This design was run with modified .lib files in place of the original ASAP7 PDK's. Gate delays, capacitances and power were changed (see the excerpt below), so these are not the results of the original ASAP7. The PDK's .lef, .gds and wire RC files are unchanged.

[src/rtl/pcie_rx_merge.sv]
// Two-lane receive merger: two 4-deep lane FIFOs arbitrated into an 8-deep output FIFO.
// Define PCIE_MERGE_RR_EN for round-robin arbitration; the default is fixed lane-0 priority.
module pcie_rx_merge (
  input  logic       clk,
  input  logic       reset_L,
  input  logic       init,
  input  logic [1:0] umbral_L,
  input  logic [5:0] data_in0,
  input  logic       push0,
  input  logic [5:0] data_in1,
  input  logic       push1,
  input  logic       pop,
  output logic [5:0] data_out,
  output logic       valid_out,
  output logic       pausa0,
  output logic       pausa1,
  output logic       active_out,
  output logic       idle_out,
  output logic       error_out
);

  typedef enum logic [2:0] {StReset, StInit, StIdle, StActive, StError} state_e;

  state_e     state_q, state_d;
  logic [1:0] umbral_q;
  logic [5:0] lane_mem_q [2][4];
  logic [1:0] lane_wp_q  [2];
  logic [1:0] lane_rp_q  [2];
  logic [2:0] lane_cnt_q [2];
  logic [5:0] out_mem_q  [8];
  logic [2:0] out_wp_q, out_rp_q;
  logic [3:0] out_cnt_q;
`ifdef PCIE_MERGE_RR_EN
  logic       prio_q;
`endif

  logic       run, do_pop, underflow, can_move, do_move, sel, any_ne, flush;
  logic [1:0] push, lane_ne, overflow, accept, lane_move, thr;
  logic [5:0] din [2];
  logic [2:0] pause_lvl;

  always_comb begin
    push    = {push1, push0};
    din[0]  = data_in0;
    din[1]  = data_in1;
    run     = (state_q == StIdle) || (state_q == StActive);
    lane_ne = 2'b00;
    overflow = 2'b00;
    accept  = 2'b00;
    for (int i = 0; i < 2; i++) begin
      lane_ne[i]  = lane_cnt_q[i] != 3'd0;
      // A full lane rejects the push even if it is being drained this cycle.
      overflow[i] = run && push[i] && (lane_cnt_q[i] == 3'd4);
      accept[i]   = run && push[i] && (lane_cnt_q[i] != 3'd4);
    end
    do_pop    = run && pop && (out_cnt_q != 4'd0);
    underflow = run && pop && (out_cnt_q == 4'd0);
    can_move  = run && ((out_cnt_q != 4'd8) || do_pop);
`ifdef PCIE_MERGE_RR_EN
    sel = lane_ne[prio_q] ? prio_q : ~prio_q;
`else
    sel = ~lane_ne[0];
`endif
    do_move   = can_move && (|lane_ne);
    lane_move = do_move ? (sel ? 2'b10 : 2'b01) : 2'b00;
    any_ne    = (|lane_ne) || (out_cnt_q != 4'd0);
  end

  always_comb begin
    state_d = state_q;
    case (state_q)
      StReset:  state_d = StInit;
      StInit:   state_d = StIdle;
      StIdle: begin
        if ((|overflow) || underflow) state_d = StError;
        else if (any_ne)              state_d = StActive;
      end
      StActive: begin
        if ((|overflow) || underflow) state_d = StError;
        else if (!any_ne)             state_d = StIdle;
      end
      StError:  state_d = StError;
      default:  state_d = StReset;
    endcase
    if (init) state_d = StInit;
    flush = (state_d == StInit);
  end

  always_comb begin
    thr        = (umbral_q == 2'd0) ? 2'd1 : umbral_q;
    pause_lvl  = 3'd4 - {1'b0, thr};
    error_out  = state_q == StError;
    active_out = state_q == StActive;
    idle_out   = state_q == StIdle;
    pausa0     = error_out || (lane_cnt_q[0] >= pause_lvl);
    pausa1     = error_out || (lane_cnt_q[1] >= pause_lvl);
  end

  always_ff @(posedge clk) begin
    if (!reset_L) begin
      state_q   <= StReset;
      umbral_q  <= 2'b01;
      data_out  <= 6'd0;
      valid_out <= 1'b0;
      out_wp_q  <= 3'd0;
      out_rp_q  <= 3'd0;
      out_cnt_q <= 4'd0;
      for (int i = 0; i < 2; i++) begin
        lane_wp_q[i]  <= 2'd0;
        lane_rp_q[i]  <= 2'd0;
        lane_cnt_q[i] <= 3'd0;
      end
    end else begin
      state_q   <= state_d;
      if (state_q == StInit) umbral_q <= umbral_L;
      valid_out <= do_pop;
      if (do_pop) data_out <= out_mem_q[out_rp_q];
      if (flush) begin
        out_wp_q  <= 3'd0;
        out_rp_q  <= 3'd0;
        out_cnt_q <= 4'd0;
        for (int i = 0; i < 2; i++) begin
          lane_wp_q[i]  <= 2'd0;
          lane_rp_q[i]  <= 2'd0;
          lane_cnt_q[i] <= 3'd0;
        end
      end else begin
        for (int i = 0; i < 2; i++) begin
          if (accept[i])    lane_wp_q[i] <= lane_wp_q[i] + 2'd1;
          if (lane_move[i]) lane_rp_q[i] <= lane_rp_q[i] + 2'd1;
          lane_cnt_q[i] <= lane_cnt_q[i] + {2'b00, accept[i]} - {2'b00, lane_move[i]};
        end
        if (do_move) out_wp_q <= out_wp_q + 3'd1;
        if (do_pop)  out_rp_q <= out_rp_q + 3'd1;
        out_cnt_q <= out_cnt_q + {3'b000, do_move} - {3'b000, do_pop};
      end
    end
  end

  // Storage needs no reset; pointers and counts define what is valid.
  always_ff @(posedge clk) begin
    for (int i = 0; i < 2; i++) begin
      if (accept[i]) lane_mem_q[i][lane_wp_q[i]] <= din[i];
    end
    if (do_move) out_mem_q[out_wp_q] <= lane_mem_q[sel][lane_rp_q[sel]];
  end

`ifdef PCIE_MERGE_RR_EN
  always_ff @(posedge clk) begin
    if (!reset_L)     prio_q <= 1'b0;
    else if (do_move) prio_q <= ~sel;
  end
`endif

endmodule

[config.mk]
export PLATFORM = asap7
export DESIGN_NAME = pcie_rx_merge
export DESIGN_NICKNAME = d
export VERILOG_FILES = /design/src/rtl/pcie_rx_merge.sv
export SDC_FILE = /design/constraint.sdc
export NUM_CORES = 1
export LEC_CHECK = 0
export ABC_AREA = 1
export CAP_MARGIN = 20
export CORE_UTILIZATION = 49
export CORNER = TC
export DETAILED_ROUTE_END_ITERATION = 16
export DONT_BUFFER_PORTS = 1
export MAX_ROUTING_LAYER = M5
export PLACE_DENSITY = 0.71
export SLEW_MARGIN = 15
export SYNTH_ARGS = -nofsm -noshare
export SYNTH_HDL_FRONTEND = slang
export SYNTH_SLANG_ARGS = --single-unit
export TC_NLDM_LIB_FILES = /design/modified/asap7sc7p5t_AO_RVT_TT_nldm_211120.lib /design/modified/asap7sc7p5t_INVBUF_RVT_TT_nldm_220122.lib /design/modified/asap7sc7p5t_OA_RVT_TT_nldm_211120.lib /design/modified/asap7sc7p5t_SIMPLE_RVT_TT_nldm_211120.lib /design/modified/asap7sc7p5t_SEQ_RVT_TT_nldm_220123.lib
[constraint.sdc]
# times in ps, capacitances in fF
create_clock -name clk -period 345 [get_ports clk]
set_input_delay 34.5 -clock clk [delete_from_list [all_inputs] [get_ports clk]]
set_output_delay 34.5 -clock clk [all_outputs]
set_load 5 [all_outputs]
[asap7_excerpts/config.mk]
# From asap7/config.mk (excerpt)
# The design's config.mk overrides what is set with ?=.
export DONT_USE_CELLS          = *x1p*_ASAP7* *xp*_ASAP7*
export DONT_USE_CELLS          += SDF* ICG*
export IO_PLACER_H             ?= M4
export IO_PLACER_V             ?= M5
export MIN_ROUTING_LAYER       ?= M2
export MIN_CLK_ROUTING_LAYER   ?= M4
export MAX_ROUTING_LAYER       ?= M7
[asap7_excerpts/tech.lef]
# From asap7/lef/asap7_tech_1x_201209.lef (excerpt)
LAYER M1
  TYPE ROUTING ;
  DIRECTION VERTICAL ;
  PITCH 0.036 ;
  WIDTH 0.018 ;
END M1
LAYER M2
  TYPE ROUTING ;
  DIRECTION HORIZONTAL ;
  WIDTH 0.018 ;
  PITCH 0.045 0.036 ;
END M2
LAYER M3
  TYPE ROUTING ;
  DIRECTION VERTICAL ;
  PITCH 0.036 ;
  WIDTH 0.018 ;
END M3
LAYER M4
  TYPE ROUTING ;
  DIRECTION HORIZONTAL ;
  PITCH 0.048 ;
  WIDTH 0.024 ;
END M4
LAYER M5
  TYPE ROUTING ;
  DIRECTION VERTICAL ;
  PITCH 0.048 ;
  WIDTH 0.024 ;
END M5
LAYER M6
  TYPE ROUTING ;
  DIRECTION HORIZONTAL ;
  PITCH 0.064 ;
  WIDTH 0.032 ;
END M6
LAYER M7
  TYPE ROUTING ;
  DIRECTION VERTICAL ;
  PITCH 0.064 ;
  WIDTH 0.032 ;
  TYPE ROUTING ;
  DIRECTION VERTICAL ;
END M7
# From asap7/lef/asap7sc7p5t_28_R_1x_220121a.lef (excerpt)
SITE asap7sc7p5t
  CLASS CORE ;
  SIZE 0.054 BY 0.270 ;
END asap7sc7p5t
[asap7_excerpts/setRC.tcl]
# From asap7/setRC.tcl (excerpt)
# kohm/um and fF/um, for estimates until the routed wires are extracted.
set_layer_rc -layer M2 -resistance 4.62311E-02 -capacitance 1.84542E-01
set_layer_rc -layer M3 -resistance 3.63251E-02 -capacitance 1.53955E-01
set_layer_rc -layer M4 -resistance 2.03083E-02 -capacitance 1.89434E-01
set_layer_rc -layer M5 -resistance 1.93005E-02 -capacitance 1.71593E-01
set_layer_rc -layer M6 -resistance 1.18619E-02 -capacitance 1.76146E-01
set_layer_rc -layer M7 -resistance 1.25311E-02 -capacitance 1.47030E-01
set_wire_rc -signal -resistance 3.23151E-02 -capacitance 1.73323E-01
set_wire_rc -clock -resistance 5.13971E-02 -capacitance 1.44549E-01
[asap7_excerpts/modified/cells.lib]
/* Modified .lib (not the original ASAP7 values) */
/* Excerpt of the modified library that the flow read. Cells: for some kinds of gate, the type with
   the most total area after synthesis of run 1. Some cells of the worst setup path after layout of
   run 1 are included. Delay tables are given for some arcs of that path, cut to the rows and
   columns near its slews and loads. The other tables are samples, cut to their first index points.
   All files have the units and conditions of the first. Everything else is left out. */
/* /design/modified/asap7sc7p5t_AO_RVT_TT_nldm_211120.lib (modified) */
library (asap7sc7p5t_AO_RVT_TT_nldm_211120) {
  delay_model : table_lookup;
  capacitive_load_unit (1,ff);
  leakage_power_unit : "1pW";
  time_unit : "1ps";
  voltage_unit : "1V";
  nom_voltage : 0.7;
  lu_table_template (delay_template_7x7_x1) {
    variable_1 : input_net_transition;
    variable_2 : total_output_net_capacitance;
  }
  power_lut_template (power_template_7x7_x1) {
    variable_1 : input_transition_time;
    variable_2 : total_output_net_capacitance;
  }
  cell (AOI21x1_ASAP7_75t_R) {
    area : 0.11664;
    leakage_power () {
      value : 212.022;
    }
    pin (Y) {
      direction : output;
      function : "(!A1 * !B) + (!A2 * !B)";
      timing () {
        related_pin : "A1";
        timing_sense : negative_unate;
        timing_type : combinational;
        cell_fall (delay_template_7x7_x1) {
          index_1 ("5, 10, 20");
          index_2 ("1.44, 2.88");
          values ( \
            "8.40699, 11.8523", \
            "9.69382, 13.1617", \
            "12.3473, 15.9531" \
          );
        }
      }
      internal_power () {
        related_pin : "B";
        when : "(!A1 * !A2)";
        rise_power (power_template_7x7_x1) {
          index_1 ("5, 10");
          index_2 ("0.36, 0.72");
          values ( \
            "0.215608, 0.218963", \
            "0.210725, 0.214898" \
          );
        }
      }
    }
    pin (A1) {
      direction : input;
      capacitance : 1.43515;
      rise_capacitance : 1.41749;
      fall_capacitance : 1.43515;
    }
    pin (A2) {
      direction : input;
      capacitance : 1.24264;
      rise_capacitance : 1.24264;
      fall_capacitance : 1.24158;
    }
    pin (B) {
      direction : input;
      capacitance : 1.46334;
      rise_capacitance : 1.46334;
      fall_capacitance : 1.4608;
    }
  }
}
/* /design/modified/asap7sc7p5t_INVBUF_RVT_TT_nldm_220122.lib (modified) */
library (asap7sc7p5t_INVBUF_RVT_TT_nldm_211120) {
  lu_table_template (delay_template_7x7_x1) {
    variable_1 : input_net_transition;
    variable_2 : total_output_net_capacitance;
  }
  cell (BUFx2_ASAP7_75t_R) {
    area : 0.0729;
    leakage_power () {
      value : 268.759;
    }
    pin (Y) {
      direction : output;
      function : "A";
    }
    pin (A) {
      direction : input;
      capacitance : 0.571679;
      rise_capacitance : 0.571679;
      fall_capacitance : 0.571626;
    }
  }
  cell (BUFx3_ASAP7_75t_R) {
    area : 0.08748;
    pin (Y) {
      direction : output;
      function : "A";
      timing () {
        related_pin : "A";
        timing_sense : positive_unate;
        timing_type : combinational;
        cell_rise (delay_template_7x7_x1) {
          index_1 ("20, 40");
          index_2 ("46.08, 92.16");
          values ( \
            "75.8305, 133.122", \
            "80.8167, 138.137" \
          );
        }
      }
    }
    pin (A) {
      direction : input;
      capacitance : 0.673661;
      rise_capacitance : 0.673661;
      fall_capacitance : 0.673636;
    }
  }
  cell (INVx1_ASAP7_75t_R) {
    area : 0.04374;
    leakage_power () {
      value : 102.318;
    }
    pin (Y) {
      direction : output;
      function : "!A";
      timing () {
        related_pin : "A";
        timing_sense : negative_unate;
        timing_type : combinational;
        cell_rise (delay_template_7x7_x1) {
          index_1 ("5, 10");
          index_2 ("0.72, 1.44, 2.88");
          values ( \
            "5.87108, 8.36506, 13.2392", \
            "7.39446, 9.87351, 14.716" \
          );
        }
      }
    }
    pin (A) {
      direction : input;
      capacitance : 0.799707;
      rise_capacitance : 0.799707;
      fall_capacitance : 0.799345;
    }
  }
}
/* /design/modified/asap7sc7p5t_OA_RVT_TT_nldm_211120.lib (modified) */
library (asap7sc7p5t_OA_RVT_TT_nldm_211120) {
  lu_table_template (delay_template_7x7_x1) {
    variable_1 : input_net_transition;
    variable_2 : total_output_net_capacitance;
  }
  cell (OA21x2_ASAP7_75t_R) {
    area : 0.10206;
    leakage_power () {
      value : 261.398;
    }
    pin (Y) {
      direction : output;
      function : "(A1 * B) + (A2 * B)";
      timing () {
        related_pin : "A1";
        timing_sense : positive_unate;
        timing_type : combinational;
        cell_rise (delay_template_7x7_x1) {
          index_1 ("5, 10, 20");
          index_2 ("1.44, 2.88");
          values ( \
            "25.0315, 29.4081", \
            "26.8364, 31.21", \
            "30.7648, 35.072" \
          );
        }
      }
    }
    pin (A1) {
      direction : input;
      capacitance : 0.593512;
      rise_capacitance : 0.585445;
      fall_capacitance : 0.593512;
    }
    pin (A2) {
      direction : input;
      capacitance : 0.625833;
      rise_capacitance : 0.624799;
      fall_capacitance : 0.625833;
    }
    pin (B) {
      direction : input;
      capacitance : 0.61274;
      rise_capacitance : 0.61274;
      fall_capacitance : 0.604669;
    }
  }
}
/* /design/modified/asap7sc7p5t_SIMPLE_RVT_TT_nldm_211120.lib (modified) */
library (asap7sc7p5t_SIMPLE_RVT_TT_nldm_211120) {
  lu_table_template (delay_template_7x7_x1) {
    variable_1 : input_net_transition;
    variable_2 : total_output_net_capacitance;
  }
  power_lut_template (power_template_7x7_x1) {
    variable_1 : input_transition_time;
    variable_2 : total_output_net_capacitance;
  }
  cell (AND3x1_ASAP7_75t_R) {
    area : 0.08748;
    leakage_power () {
      value : 236.786;
    }
    pin (Y) {
      direction : output;
      function : "(A * B * C)";
      timing () {
        related_pin : "A";
        timing_sense : positive_unate;
        timing_type : combinational;
        cell_rise (delay_template_7x7_x1) {
          index_1 ("5, 10, 20");
          index_2 ("0.72, 1.44, 2.88");
          values ( \
            "18.3987, 21.5759, 27.0095", \
            "19.4872, 22.7041, 28.0753", \
            "21.8947, 25.0191, 30.4433" \
          );
        }
      }
    }
    pin (A) {
      direction : input;
      capacitance : 0.678218;
      rise_capacitance : 0.677467;
      fall_capacitance : 0.678218;
    }
    pin (B) {
      direction : input;
      capacitance : 0.635967;
      rise_capacitance : 0.635967;
      fall_capacitance : 0.622266;
    }
    pin (C) {
      direction : input;
      capacitance : 0.635133;
      rise_capacitance : 0.635133;
      fall_capacitance : 0.620169;
    }
  }
  cell (FAx1_ASAP7_75t_R) {
    area : 0.20412;
    leakage_power () {
      value : 318.284;
    }
    pin (CON) {
      direction : output;
      function : "(!A * !B) + (!A * !CI) + (!B * !CI)";
      timing () {
        related_pin : "A";
        timing_sense : negative_unate;
        timing_type : combinational;
        cell_rise (delay_template_7x7_x1) {
          index_1 ("5, 10");
          index_2 ("0.72, 1.44");
          values ( \
            "20.0122, 25.8827", \
            "21.6791, 27.6056" \
          );
        }
      }
    }
    pin (SN) {
      direction : output;
      function : "(A * B * !CI) + (A * !B * CI) + (!A * B * CI) + (!A * !B * !CI)";
    }
    pin (A) {
      direction : input;
      capacitance : 2.5212;
      rise_capacitance : 2.51614;
      fall_capacitance : 2.5212;
    }
    pin (B) {
      direction : input;
      capacitance : 2.75546;
      rise_capacitance : 2.75429;
      fall_capacitance : 2.75546;
    }
    pin (CI) {
      direction : input;
      capacitance : 2.06235;
      rise_capacitance : 2.05937;
      fall_capacitance : 2.06235;
    }
  }
  cell (NAND2x1_ASAP7_75t_R) {
    area : 0.08748;
    leakage_power () {
      value : 188.857;
    }
    pin (Y) {
      direction : output;
      function : "(!A) + (!B)";
      timing () {
        related_pin : "B";
        timing_sense : negative_unate;
        timing_type : combinational;
        cell_rise (delay_template_7x7_x1) {
          index_1 ("10, 20");
          index_2 ("0.72, 1.44, 2.88, 5.76");
          values ( \
            "7.41826, 9.61308, 13.9009, 22.3323", \
            "9.71513, 12.2493, 16.5356, 24.9298" \
          );
        }
      }
    }
    pin (A) {
      direction : input;
      capacitance : 1.109;
      rise_capacitance : 1.109;
      fall_capacitance : 1.06845;
    }
    pin (B) {
      direction : input;
      capacitance : 1.10917;
      rise_capacitance : 1.1075;
      fall_capacitance : 1.10917;
    }
  }
  cell (NOR2x1_ASAP7_75t_R) {
    area : 0.08748;
    leakage_power () {
      value : 118.17;
    }
    pin (Y) {
      direction : output;
      function : "(!A * !B)";
      internal_power () {
        related_pin : "B";
        rise_power (power_template_7x7_x1) {
          index_1 ("5, 10");
          index_2 ("0.72, 1.44, 2.88");
          values ( \
            "0.266855, 0.272085, 0.275843", \
            "0.258394, 0.266442, 0.268674" \
          );
        }
      }
    }
    pin (A) {
      direction : input;
      capacitance : 1.17159;
      rise_capacitance : 1.12758;
      fall_capacitance : 1.17159;
    }
    pin (B) {
      direction : input;
      capacitance : 1.1901;
      rise_capacitance : 1.1901;
      fall_capacitance : 1.18721;
    }
  }
  cell (NOR2x2_ASAP7_75t_R) {
    area : 0.1458;
    pin (Y) {
      direction : output;
      function : "(!A * !B)";
      timing () {
        related_pin : "B";
        timing_sense : negative_unate;
        timing_type : combinational;
        cell_rise (delay_template_7x7_x1) {
          index_1 ("10, 20, 40");
          index_2 ("5.76, 11.52, 23.04, 46.08");
          values ( \
            "14.7332, 23.6453, 41.5094, 76.9866", \
            "17.2123, 26.1943, 43.9449, 79.3871", \
            "22.0797, 31.3136, 49.1228, 84.7322" \
          );
        }
      }
    }
    pin (A) {
      direction : input;
      capacitance : 2.25902;
      rise_capacitance : 2.17929;
      fall_capacitance : 2.25902;
    }
    pin (B) {
      direction : input;
      capacitance : 2.39947;
      rise_capacitance : 2.39947;
      fall_capacitance : 2.39092;
    }
  }
  cell (OR3x1_ASAP7_75t_R) {
    area : 0.08748;
    leakage_power () {
      value : 226.221;
    }
    pin (Y) {
      direction : output;
      function : "(A) + (B) + (C)";
      timing () {
        related_pin : "A";
        timing_sense : positive_unate;
        timing_type : combinational;
        cell_rise (delay_template_7x7_x1) {
          index_1 ("5, 10");
          index_2 ("0.72, 1.44, 2.88");
          values ( \
            "11.442, 14.0739, 19.0754", \
            "12.8831, 15.51, 20.5194" \
          );
        }
      }
    }
    pin (A) {
      direction : input;
      capacitance : 0.851773;
      rise_capacitance : 0.851773;
      fall_capacitance : 0.848753;
    }
    pin (B) {
      direction : input;
      capacitance : 0.796409;
      rise_capacitance : 0.78011;
      fall_capacitance : 0.796409;
    }
    pin (C) {
      direction : input;
      capacitance : 0.796821;
      rise_capacitance : 0.779001;
      fall_capacitance : 0.796821;
    }
  }
  cell (XOR2x2_ASAP7_75t_R) {
    area : 0.16038;
    leakage_power () {
      value : 445.089;
    }
    pin (Y) {
      direction : output;
      function : "(A * !B) + (!A * B)";
      timing () {
        related_pin : "A";
        timing_sense : positive_unate;
        timing_type : combinational;
        when : "!B";
        cell_rise (delay_template_7x7_x1) {
          index_1 ("5, 10, 20");
          index_2 ("1.44, 2.88");
          values ( \
            "21.0536, 24.6241", \
            "22.1561, 25.7242", \
            "24.2004, 27.7519" \
          );
        }
      }
    }
    pin (A) {
      direction : input;
      capacitance : 1.17867;
      rise_capacitance : 1.07411;
      fall_capacitance : 1.17867;
    }
    pin (B) {
      direction : input;
      capacitance : 1.2442;
      rise_capacitance : 1.2442;
      fall_capacitance : 1.23435;
    }
  }
}
/* /design/modified/asap7sc7p5t_SEQ_RVT_TT_nldm_220123.lib (modified) */
library (asap7sc7p5t_SEQ_RVT_TT_nldm_220123) {
  lu_table_template (delay_template_7x7) {
    variable_1 : input_net_transition;
    variable_2 : total_output_net_capacitance;
  }
  power_lut_template (passive_power_template_7x1) {
    variable_1 : input_transition_time;
  }
  cell (DFFHQNx1_ASAP7_75t_R) {
    area : 0.2916;
    leakage_power () {
      value : 282.577;
    }
    pin (QN) {
      direction : output;
      function : "IQN";
      timing () {
        related_pin : "CLK";
        timing_sense : non_unate;
        timing_type : rising_edge;
        cell_fall (delay_template_7x7) {
          index_1 ("10, 20");
          index_2 ("5.76, 11.52");
          values ( \
            "67.9921, 87.1748", \
            "71.0372, 90.2266" \
          );
        }
      }
    }
    pin (CLK) {
      direction : input;
      capacitance : 0.716851;
      rise_capacitance : 0.716445;
      fall_capacitance : 0.716851;
      internal_power () {
        when : "(!D * !QN)";
        fall_power (passive_power_template_7x1) {
          index_1 ("5, 10");
          values ( \
            "0.780418, 0.775751" \
          );
        }
      }
    }
    pin (D) {
      direction : input;
      capacitance : 0.843821;
      rise_capacitance : 0.843821;
      fall_capacitance : 0.839116;
    }
    ff (IQN,IQNN) {
      clocked_on : "CLK";
      next_state : "!D";
    }
  }
}
# results with the modified .lib
Use of the excerpt's cells after synthesis of run 1
{"cell": "DFFHQNx1", "n": 132, "area_um2": 38.491}
{"cell": "AOI21x1", "n": 128, "area_um2": 14.930}
{"cell": "NOR2x1", "n": 122, "area_um2": 10.673}
{"cell": "NAND2x1", "n": 64, "area_um2": 5.599}
{"cell": "INVx1", "n": 100, "area_um2": 4.374}
{"cell": "OA21x2", "n": 20, "area_um2": 2.041}
{"cell": "AND3x1", "n": 22, "area_um2": 1.925}
{"cell": "BUFx2", "n": 24, "area_um2": 1.750}
{"cell": "OR3x1", "n": 13, "area_um2": 1.137}
{"cell": "NOR2x2", "n": 7, "area_um2": 1.021}
{"cell": "BUFx3", "n": 11, "area_um2": 0.962}
{"cell": "XOR2x2", "n": 6, "area_um2": 0.962}
{"cell": "FAx1", "n": 3, "area_um2": 0.612}
{"cell": "other types (17)", "n": 140, "area_um2": 13.559}
{"cell": "all cells", "n": 792, "area_um2": 98.036}

Cell delays on the worst setup path of the routed design of run 1
With extracted wires. A load is pins plus wire; the timer also models wire resistance, so a delay can differ from the table's value at that load.
{"block": "layout_launch", "kind": "register to register", "launch_clock_arrival_ps": 80.1}
{"cell": "DFFHQNx1", "pins": "CLK to QN", "edge_in_out": "rise to fall", "input_wire_delay_ps": 0.0, "input_slew_ps": 17.3, "fanout": 4, "load_fF": 6.11, "cell_delay_ps": 71.2, "t_out_ps": 151.4}
{"cell": "NAND3x2", "pins": "A to Y", "edge_in_out": "fall to rise", "input_wire_delay_ps": 0.3, "input_slew_ps": 52.9, "fanout": 6, "load_fF": 7.01, "cell_delay_ps": 27.3, "t_out_ps": 179.0}
{"cell": "BUFx3", "pins": "A to Y", "edge_in_out": "rise to rise", "input_wire_delay_ps": 0.7, "input_slew_ps": 36.3, "fanout": 48, "load_fF": 51.65, "cell_delay_ps": 71.3, "t_out_ps": 250.9}
{"cell": "NOR2x1", "pins": "B to Y", "edge_in_out": "rise to fall", "input_wire_delay_ps": 27.9, "input_slew_ps": 182.7, "fanout": 1, "load_fF": 1.26, "cell_delay_ps": 27.2, "t_out_ps": 306.0}
{"cell": "AO21x1", "pins": "B to Y", "edge_in_out": "fall to fall", "input_wire_delay_ps": 0.2, "input_slew_ps": 31.2, "fanout": 1, "load_fF": 1.31, "cell_delay_ps": 24.5, "t_out_ps": 330.7}
{"cell": "NAND2x1", "pins": "B to Y", "edge_in_out": "fall to rise", "input_wire_delay_ps": 0.1, "input_slew_ps": 14.1, "fanout": 1, "load_fF": 1.57, "cell_delay_ps": 11.0, "t_out_ps": 341.9}
{"cell": "AOI21x1", "pins": "A1 to Y", "edge_in_out": "rise to fall", "input_wire_delay_ps": 0.1, "input_slew_ps": 19.9, "fanout": 1, "load_fF": 2.52, "cell_delay_ps": 14.9, "t_out_ps": 356.9}
{"cell": "NOR2x2", "pins": "B to Y", "edge_in_out": "fall to rise", "input_wire_delay_ps": 0.2, "input_slew_ps": 19.2, "fanout": 8, "load_fF": 13.46, "cell_delay_ps": 26.9, "t_out_ps": 384.0}
{"cell": "AOI21x1", "pins": "A2 to Y", "edge_in_out": "rise to fall", "input_wire_delay_ps": 4.8, "input_slew_ps": 55.3, "fanout": 1, "load_fF": 1.02, "cell_delay_ps": 13.9, "t_out_ps": 402.7}
{"block": "layout_capture", "arrival_time_ps": 402.8, "required_ps": 415.0, "slack_ps": 12.2}

# results with the modified .lib
==> results of run 1 <==
-- layout make-up --
type | count | area share
flip-flops and latches | 132 | 0.347
multi-input cells | 519 | 0.470
inverters | 104 | 0.0416
well taps | 104 | 0.0273
clock buffers | 18 | 0.0314
clock inverters | 14 | 0.0114
repair buffers | 105 | 0.0721
-- Yosys cell counts --
cell        n  area [µm²]
AOI21x1   128        14.9
AOI211x1    1       0.175
AOI22x1     1       0.146
OR3x1      13        1.14
INVx1     100        4.37
NAND3x1     7        1.12
AND2x2     11       0.962
OAI21x1     3       0.350
AND3x1     22        1.92
NOR3x1      2       0.321
INVx2       3       0.175
AO21x1    101        8.84
BUFx2      24        1.75
FAx1        3       0.612
NAND2x1    64        5.60
BUFx3      11       0.962
INVx3       1      0.0729
MAJx2       1       0.131
BUFx4f      1       0.117
NAND3x2     1       0.292
AND2x4      1       0.146
BUFx5       1       0.117
OR4x1       1       0.102
XNOR2x2     2       0.321
NOR2x1    122        10.7
OA21x2     20        2.04
OR2x2       2       0.175
DFFHQNx1  132        38.5
NOR2x2      7        1.02
XOR2x2      6       0.962
-- placed cells by master (no fill, tap or decap), types with 2 or more instances in the layout --
cell | netlist | layout
XOR2x2 | 6 | 6
INVx3 | 1 | 5
BUFx3 | 11 | 24
XNOR2x2 | 2 | 2
INVx5 | 0 | 5
OR2x2 | 2 | 2
DFFHQNx1 | 132 | 131
BUFx10 | 0 | 16
BUFx2 | 24 | 81
INVx2 | 3 | 3
NAND2x1 | 64 | 63
AND3x1 | 22 | 22
AND2x2 | 11 | 11
INVx4 | 0 | 4
NOR2x2 | 7 | 7
AOI21x1 | 128 | 128
OR3x1 | 13 | 13
NAND3x1 | 7 | 7
INVx1 | 100 | 100
OA21x2 | 20 | 20
FAx1 | 3 | 3
OAI21x1 | 3 | 3
NOR2x1 | 122 | 122
AO21x1 | 101 | 101
-- report_power, final --
part | switching, mW | internal, mW | leakage, nW | total [mW]
logic | 0.0941 | 0.0556 | 122 | 0.150
clock network | 0.264 | 0.197 | 13.2 | 0.461
registers | 0.0237 | 0.660 | 35.9 | 0.684
-- sequential cells by signal, indices dropped and copies added (netlist names) --
register and count:
data_out 6, lane_cnt_q 6, lane_mem_q 48, lane_rp_q 4, lane_wp_q 4, out_cnt_q 4
out_mem_q 48, out_rp_q 3, out_wp_q 3, state_q 3, umbral_q 2, valid_out 1
-- through the flow --
step	hold slack (ps)	power [mW]	setup WS, ps	instances
after floorplan	39.3	0.818	4.52	792
after global placement	39.9	0.834	24.4	883
after detailed placement	40.2	0.835	15.4	883
after CTS	1.88	1.30	17.7	996
after global routing	0.421	1.32	6.38	996
final	3.83	1.29	12.2	996
-- timing repair --
item,in CTS,in global routing
setup endpoints to repair,0,0
setup buffers,0,0
gates resized for setup,0,0
hold buffers,81,0
hold endpoints to repair,61,0
-- layer usage --
| metal | share of wire | vias to the layer above | track usage |
|---|---|---|---|
| M6 | 0 | 0 | - |
| M3 | 0.52 | 221 | 0.174 |
| M5 | 0.011 | 0 | 0.0162 |
| M1 | - | 2716 | - |
| M2 | 0.40 | 3514 | 0.189 |
| M4 | 0.071 | 20 | 0.0233 |
| M7 | 0 | - | - |
-- worst paths after layout --
check                   start                to  slack [ps]  cells after the start
max          lane_cnt_q[0][0]   out_mem_q[5][4]          12                      8
min               umbral_L[0]       umbral_q[0]           4                      4
max reg2reg  lane_cnt_q[0][0]   out_mem_q[5][4]          12                      8
min reg2reg  lane_mem_q[0][6]  lane_mem_q[0][6]          50                      1
-- worst register-to-register path: stages (launching register included) --
cell,delay (ps)
DFFHQNx1,71
NAND3x2,28
BUFx3,72
NOR2x1,55
AO21x1,25
NAND2x1,11
AOI21x1,15
NOR2x2,27
AOI21x1,19
-- logic make-up after synthesis --
| family | after synthesis | synth area share |
|---|---|---|
| compound gates | 254 | 0.270 |
| xor+xnor | 8 | 0.0131 |
| fa+ha+maj | 4 | 0.00758 |
| buf+inv | 141 | 0.0772 |
| flops | 132 | 0.393 |
| simple gates | 253 | 0.239 |
==> flow_summary_export.csv, run 1 <==
group,metric,value,unit
power,vdd_ir_drop_max,5.28,mV
synth,syn_avg_cell_area,0.124,µm²
route,num_vias,6471,
status,status,"finished clean",
cells_and_area,area_growth,13.3,%
critical_path,cp_common_cell,"AOI21x1",
die,dieArea,261,µm²
critical_path,crit_arrival,403,ps
clock_network,ctsHtreeMaxLevel,4,
critical_path,cp-end-kind,"flop",
die,num_rows,52,
die,initial_utilization,0.495,
route,drt_iter0_drc,83,
synth,synth-seq-cells,132,
cells_and_area,register_area,38.5,µm²
die,die_y,16.1,µm
cells_and_area,antennaDiodeCount,0,
route,vias_per_cell,6.50,
critical_path,slowest_stage,"BUFx3",
critical_path,crit_family,"simple AND/OR/NAND/NOR gates",
die,die_x,16.1,µm
power,power_leakage,171,nW
sta,maxSlewViolCount,0,
sta,tns,0,ps
critical_path,crit_type,"reg2reg",
synth,synth_area,98.0,µm²
sta,min_period,333,ps
critical_path,crit_required,415,ps
synth,ys.warnings.count,1,
clock_network,cts_tree,"done",
critical_path,start_kind,"flop",
route,antenna_left,0,
sta,rsz0062_at_grt,"no",
route,drt-m2-wl,687,µm
sta,hold_viol,0,
sta,clock.fmax,3000,MHz
cells_and_area,multiInputGateArea,52.2,µm²
cells_and_area,finalInstanceArea,111,µm²
critical_path,crit_buf_inv,1,
job,cap_violations,0,
synth,syn_inst,792,
critical_path,cp_max_fo,48,
clock_network,clk_path_buf_depth,2,
clock_network,cts_root_buf,"BUFx4",
power,power_density,11700,nW/µm²
clock_network,cts_sinks,132,
synth,ys_seq_area_frac,0.393,
cells_and_area,n_fill_cell,1002,
route,m3WireLength,884,µm
route,drt_pass1_iterations,4,
route,routed_wl,1710,µm
clock_network,clk_pin_slew_worst_paths,17,ps
route,drc,0,
sta,max_slew_margin,0.427,
cells_and_area,post_route_cells_drive_above_1_share,0.219,
synth,mappedNetlistNets,815,
global_routing,grt_pass1_vias,6308,
die,core_area,198,µm²
global_routing,grt_pass1_wl,2860,µm
critical_path,crit_chain,"NAND3x2, BUFx3, NOR2x1, AO21x1, NAND2x1, AOI21x1, NOR2x2, AOI21x1",
route,routedWlPerCell,1.72,µm
global_routing,grt_overflow,0,
sta,timing.final.crit_share,0.965,
global_routing,grt_max_degree,49,
place,gp_routability_congestion,0.618,
clock_network,cts_buffers,17,
worst_hold_path,min_path_type,"in2reg",
cells_and_area,nNetsFinal,902,
synth,synth_cell_type_count,30,
route,wl_m4,121,µm
critical_path,cpPeakStageDelay,71,ps
place,dp_hpwl,1260,µm
die,io_pins,32,
global_routing,grtUsageTotal,0.108,
place,portBuffers,0,
sta,fin_skew,7.09,ps
sta,tightest_slew,183,ps
sta,setup_viol,0,
cells_and_area,final_util,0.561,
clock_network,clkLatencyLatePin,82,ps
place,placed_area,100,µm²
(Power assumes the default switching activity.)
==> run 2, diff against run 1 <==
Settings changed: PLACE_DENSITY 0.71 to 0.68.
Clock period 345 ps to 310 ps, I/O delays scaled along.
# results with the modified .lib
==> flow_summary_export.csv, run 2 (synthesis results as in run 1) <==
group,metric,value,unit
sta,max_slew_margin,0.439,
critical_path,crit_arrival,369,ps
power,power_leakage,182,nW
critical_path,crit_chain,"NOR2x1, INVx2, NOR2x1, NAND2x1, XOR2x2, NAND2x1, INVx1, FAx1, XNOR2x2, NOR2x1",
clock_network,clkLatencyLatePin,82,ps
clock_network,postCtsSetupRepairBufs,0,
route,antenna_left,0,
global_routing,grt_overflow,0,
route,vias_per_cell,6.43,
sta,hold_slack,4.19,ps
critical_path,cpPeakStageDelay,65,ps
critical_path,crit_type,"reg2reg",
critical_path,cp_max_fo,5,
cells_and_area,layout_commonest_cell,"DFFHQNx1",
place,portBuffers,0,
global_routing,grt_pass1_vias,6522,
route,drt_pass1_iterations,4,
clock_network,ctsHtreeMaxLevel,4,
critical_path,reg2regPathDepth,10,
place,placed_area,102,µm²
cells_and_area,finalInstanceArea,115,µm²
critical_path,slowest_stage,"DFFHQNx1",
sta,setup_viol,0,
route,routed_wl,1850,µm
critical_path,start_kind,"flop",
sta,min_period,301,ps
die,die_x,16.1,µm
cells_and_area,post_route_cells_drive_above_1_share,0.237,
place,dp.cells,903,
die,initial_utilization,0.495,
clock_network,clk_path_buf_depth,2,
place,dpl_worst_slack,8.59,ps
sta,tns,0,ps
clock_network,cts_buffers,17,
power,vdd_ir_drop_max,5.23,mV
cells_and_area,nNetsFinal,922,
job,cap_violations,0,
clock_network,clk_pin_slew_worst_paths,18,ps
global_routing,grt_pass1_wl,3000,µm
die,io_pins,32,
cells_and_area,area_growth,16.9,%
sta,maxSlewViolCount,0,
critical_path,crit_required,378,ps
route,drc,0,
global_routing,grt_max_degree,52,
sta,tightest_slew,180,ps
sta,hold_viol,0,
route,routedWlPerCell,1.82,µm
cells_and_area,final_util,0.579,
cells_and_area,n_fill_cell,963,
worst_hold_path,min_to,"state_q[0]",
status,status,"finished clean",
cells_and_area,finalNonFillerCells,1016,
sta,fin_skew,6.93,ps
cells_and_area,final_cell_mix,"131 x DFFHQNx1, 128 x AOI21x1, 121 x NOR2x1",
die,dieArea,261,µm²
critical_path,rr_endpoint,"lane_cnt_q[0][2]",
route,drt_iter0_drc,99,
critical_path,reg2reg_slack,9,ps
worst_hold_path,whs_path_depth,5,
sta,rsz0062_at_grt,"no",
power,finalPower,1.48,mW
place,dp_hpwl,1310,µm
worst_hold_path,hold_start,"reset_L",
sta,timing.final.crit_share,0.970,
die,die_y,16.1,µm
die,num_rows,52,
power,power_density,12900,nW/µm²
cells_and_area,antennaDiodeCount,0,
critical_path,cp_common_cell,"NOR2x1",
global_routing,grtUsageTotal,0.116,
place,gp_routability_congestion,0.629,
die,core_area,198,µm²
critical_path,r2r_start,"state_q[1]",
clock_network,cts_sinks,132,
clock_network,cts_tree,"done",
critical_path,cp-end-kind,"flop",
route,num_vias,6529,
sta,worst_slack,9.17,ps
sta,clock.fmax,3320,MHz
clock_network,cts_root_buf,"BUFx4",
worst_hold_path,min_path_type,"in2reg",
critical_path,worstSetupStartpoint,"state_q[1]",
-- run 2: report_power, final --
group | total [mW] | internal [mW] | switching, mW
registers | 0.760 | 0.734 | 0.0268
clock network | 0.553 | 0.224 | 0.330
logic | 0.164 | 0.0609 | 0.103
-- run 2: timing repair --
item                                    CTS  global route
endpoints found under the setup margin    0             1
hold endpoints to repair                 63             0
resized for setup                         0             1
hold buffers                             81             0
-- run 2: how the worst max path moves through the flow --
| stage | cells past startpoint | endpoint |
|---|---|---|
| after floorplan | 11 | lane_cnt_q[0][5] |
| after global placement | 10 | lane_cnt_q[0][2] |
| after CTS | 10 | lane_cnt_q[0][5] |
| final | 10 | lane_cnt_q[0][2] |
| after detailed placement | 10 | lane_cnt_q[0][5] |
| after global routing | 10 | lane_cnt_q[0][2] |
-- run 2: layer usage --
metal	wire (µm)	GRT usage	share of wire	vias up
M7	0	-	0	-
M6	0	-	0	0
M5	47	0.0226	0.025	0
M4	88	0.0219	0.048	41
M3	1010	0.205	0.55	212
M2	702	0.178	0.38	3520
M1	-	-	-	2756
-- run 2: worst max-delay path, delay by kind of cell (launching register included) --
kind / cells / cell delay, ps
buf+inv: 2 / 36
fa+ha+maj: 1 / 30
simple gates: 5 / 82
flops: 1 / 65
xor+xnor: 2 / 73
-- run 2: layout make-up --
cell class              count  area [µm²]  area share
multi-input cells         519        52.2       0.456
flip-flops and latches    132        38.5       0.336
repair buffers            125        9.99      0.0872
inverters                 104        4.62      0.0403
clock buffers              17        3.37      0.0294
well taps                 104        3.03      0.0265
clock inverters            15        2.84      0.0248
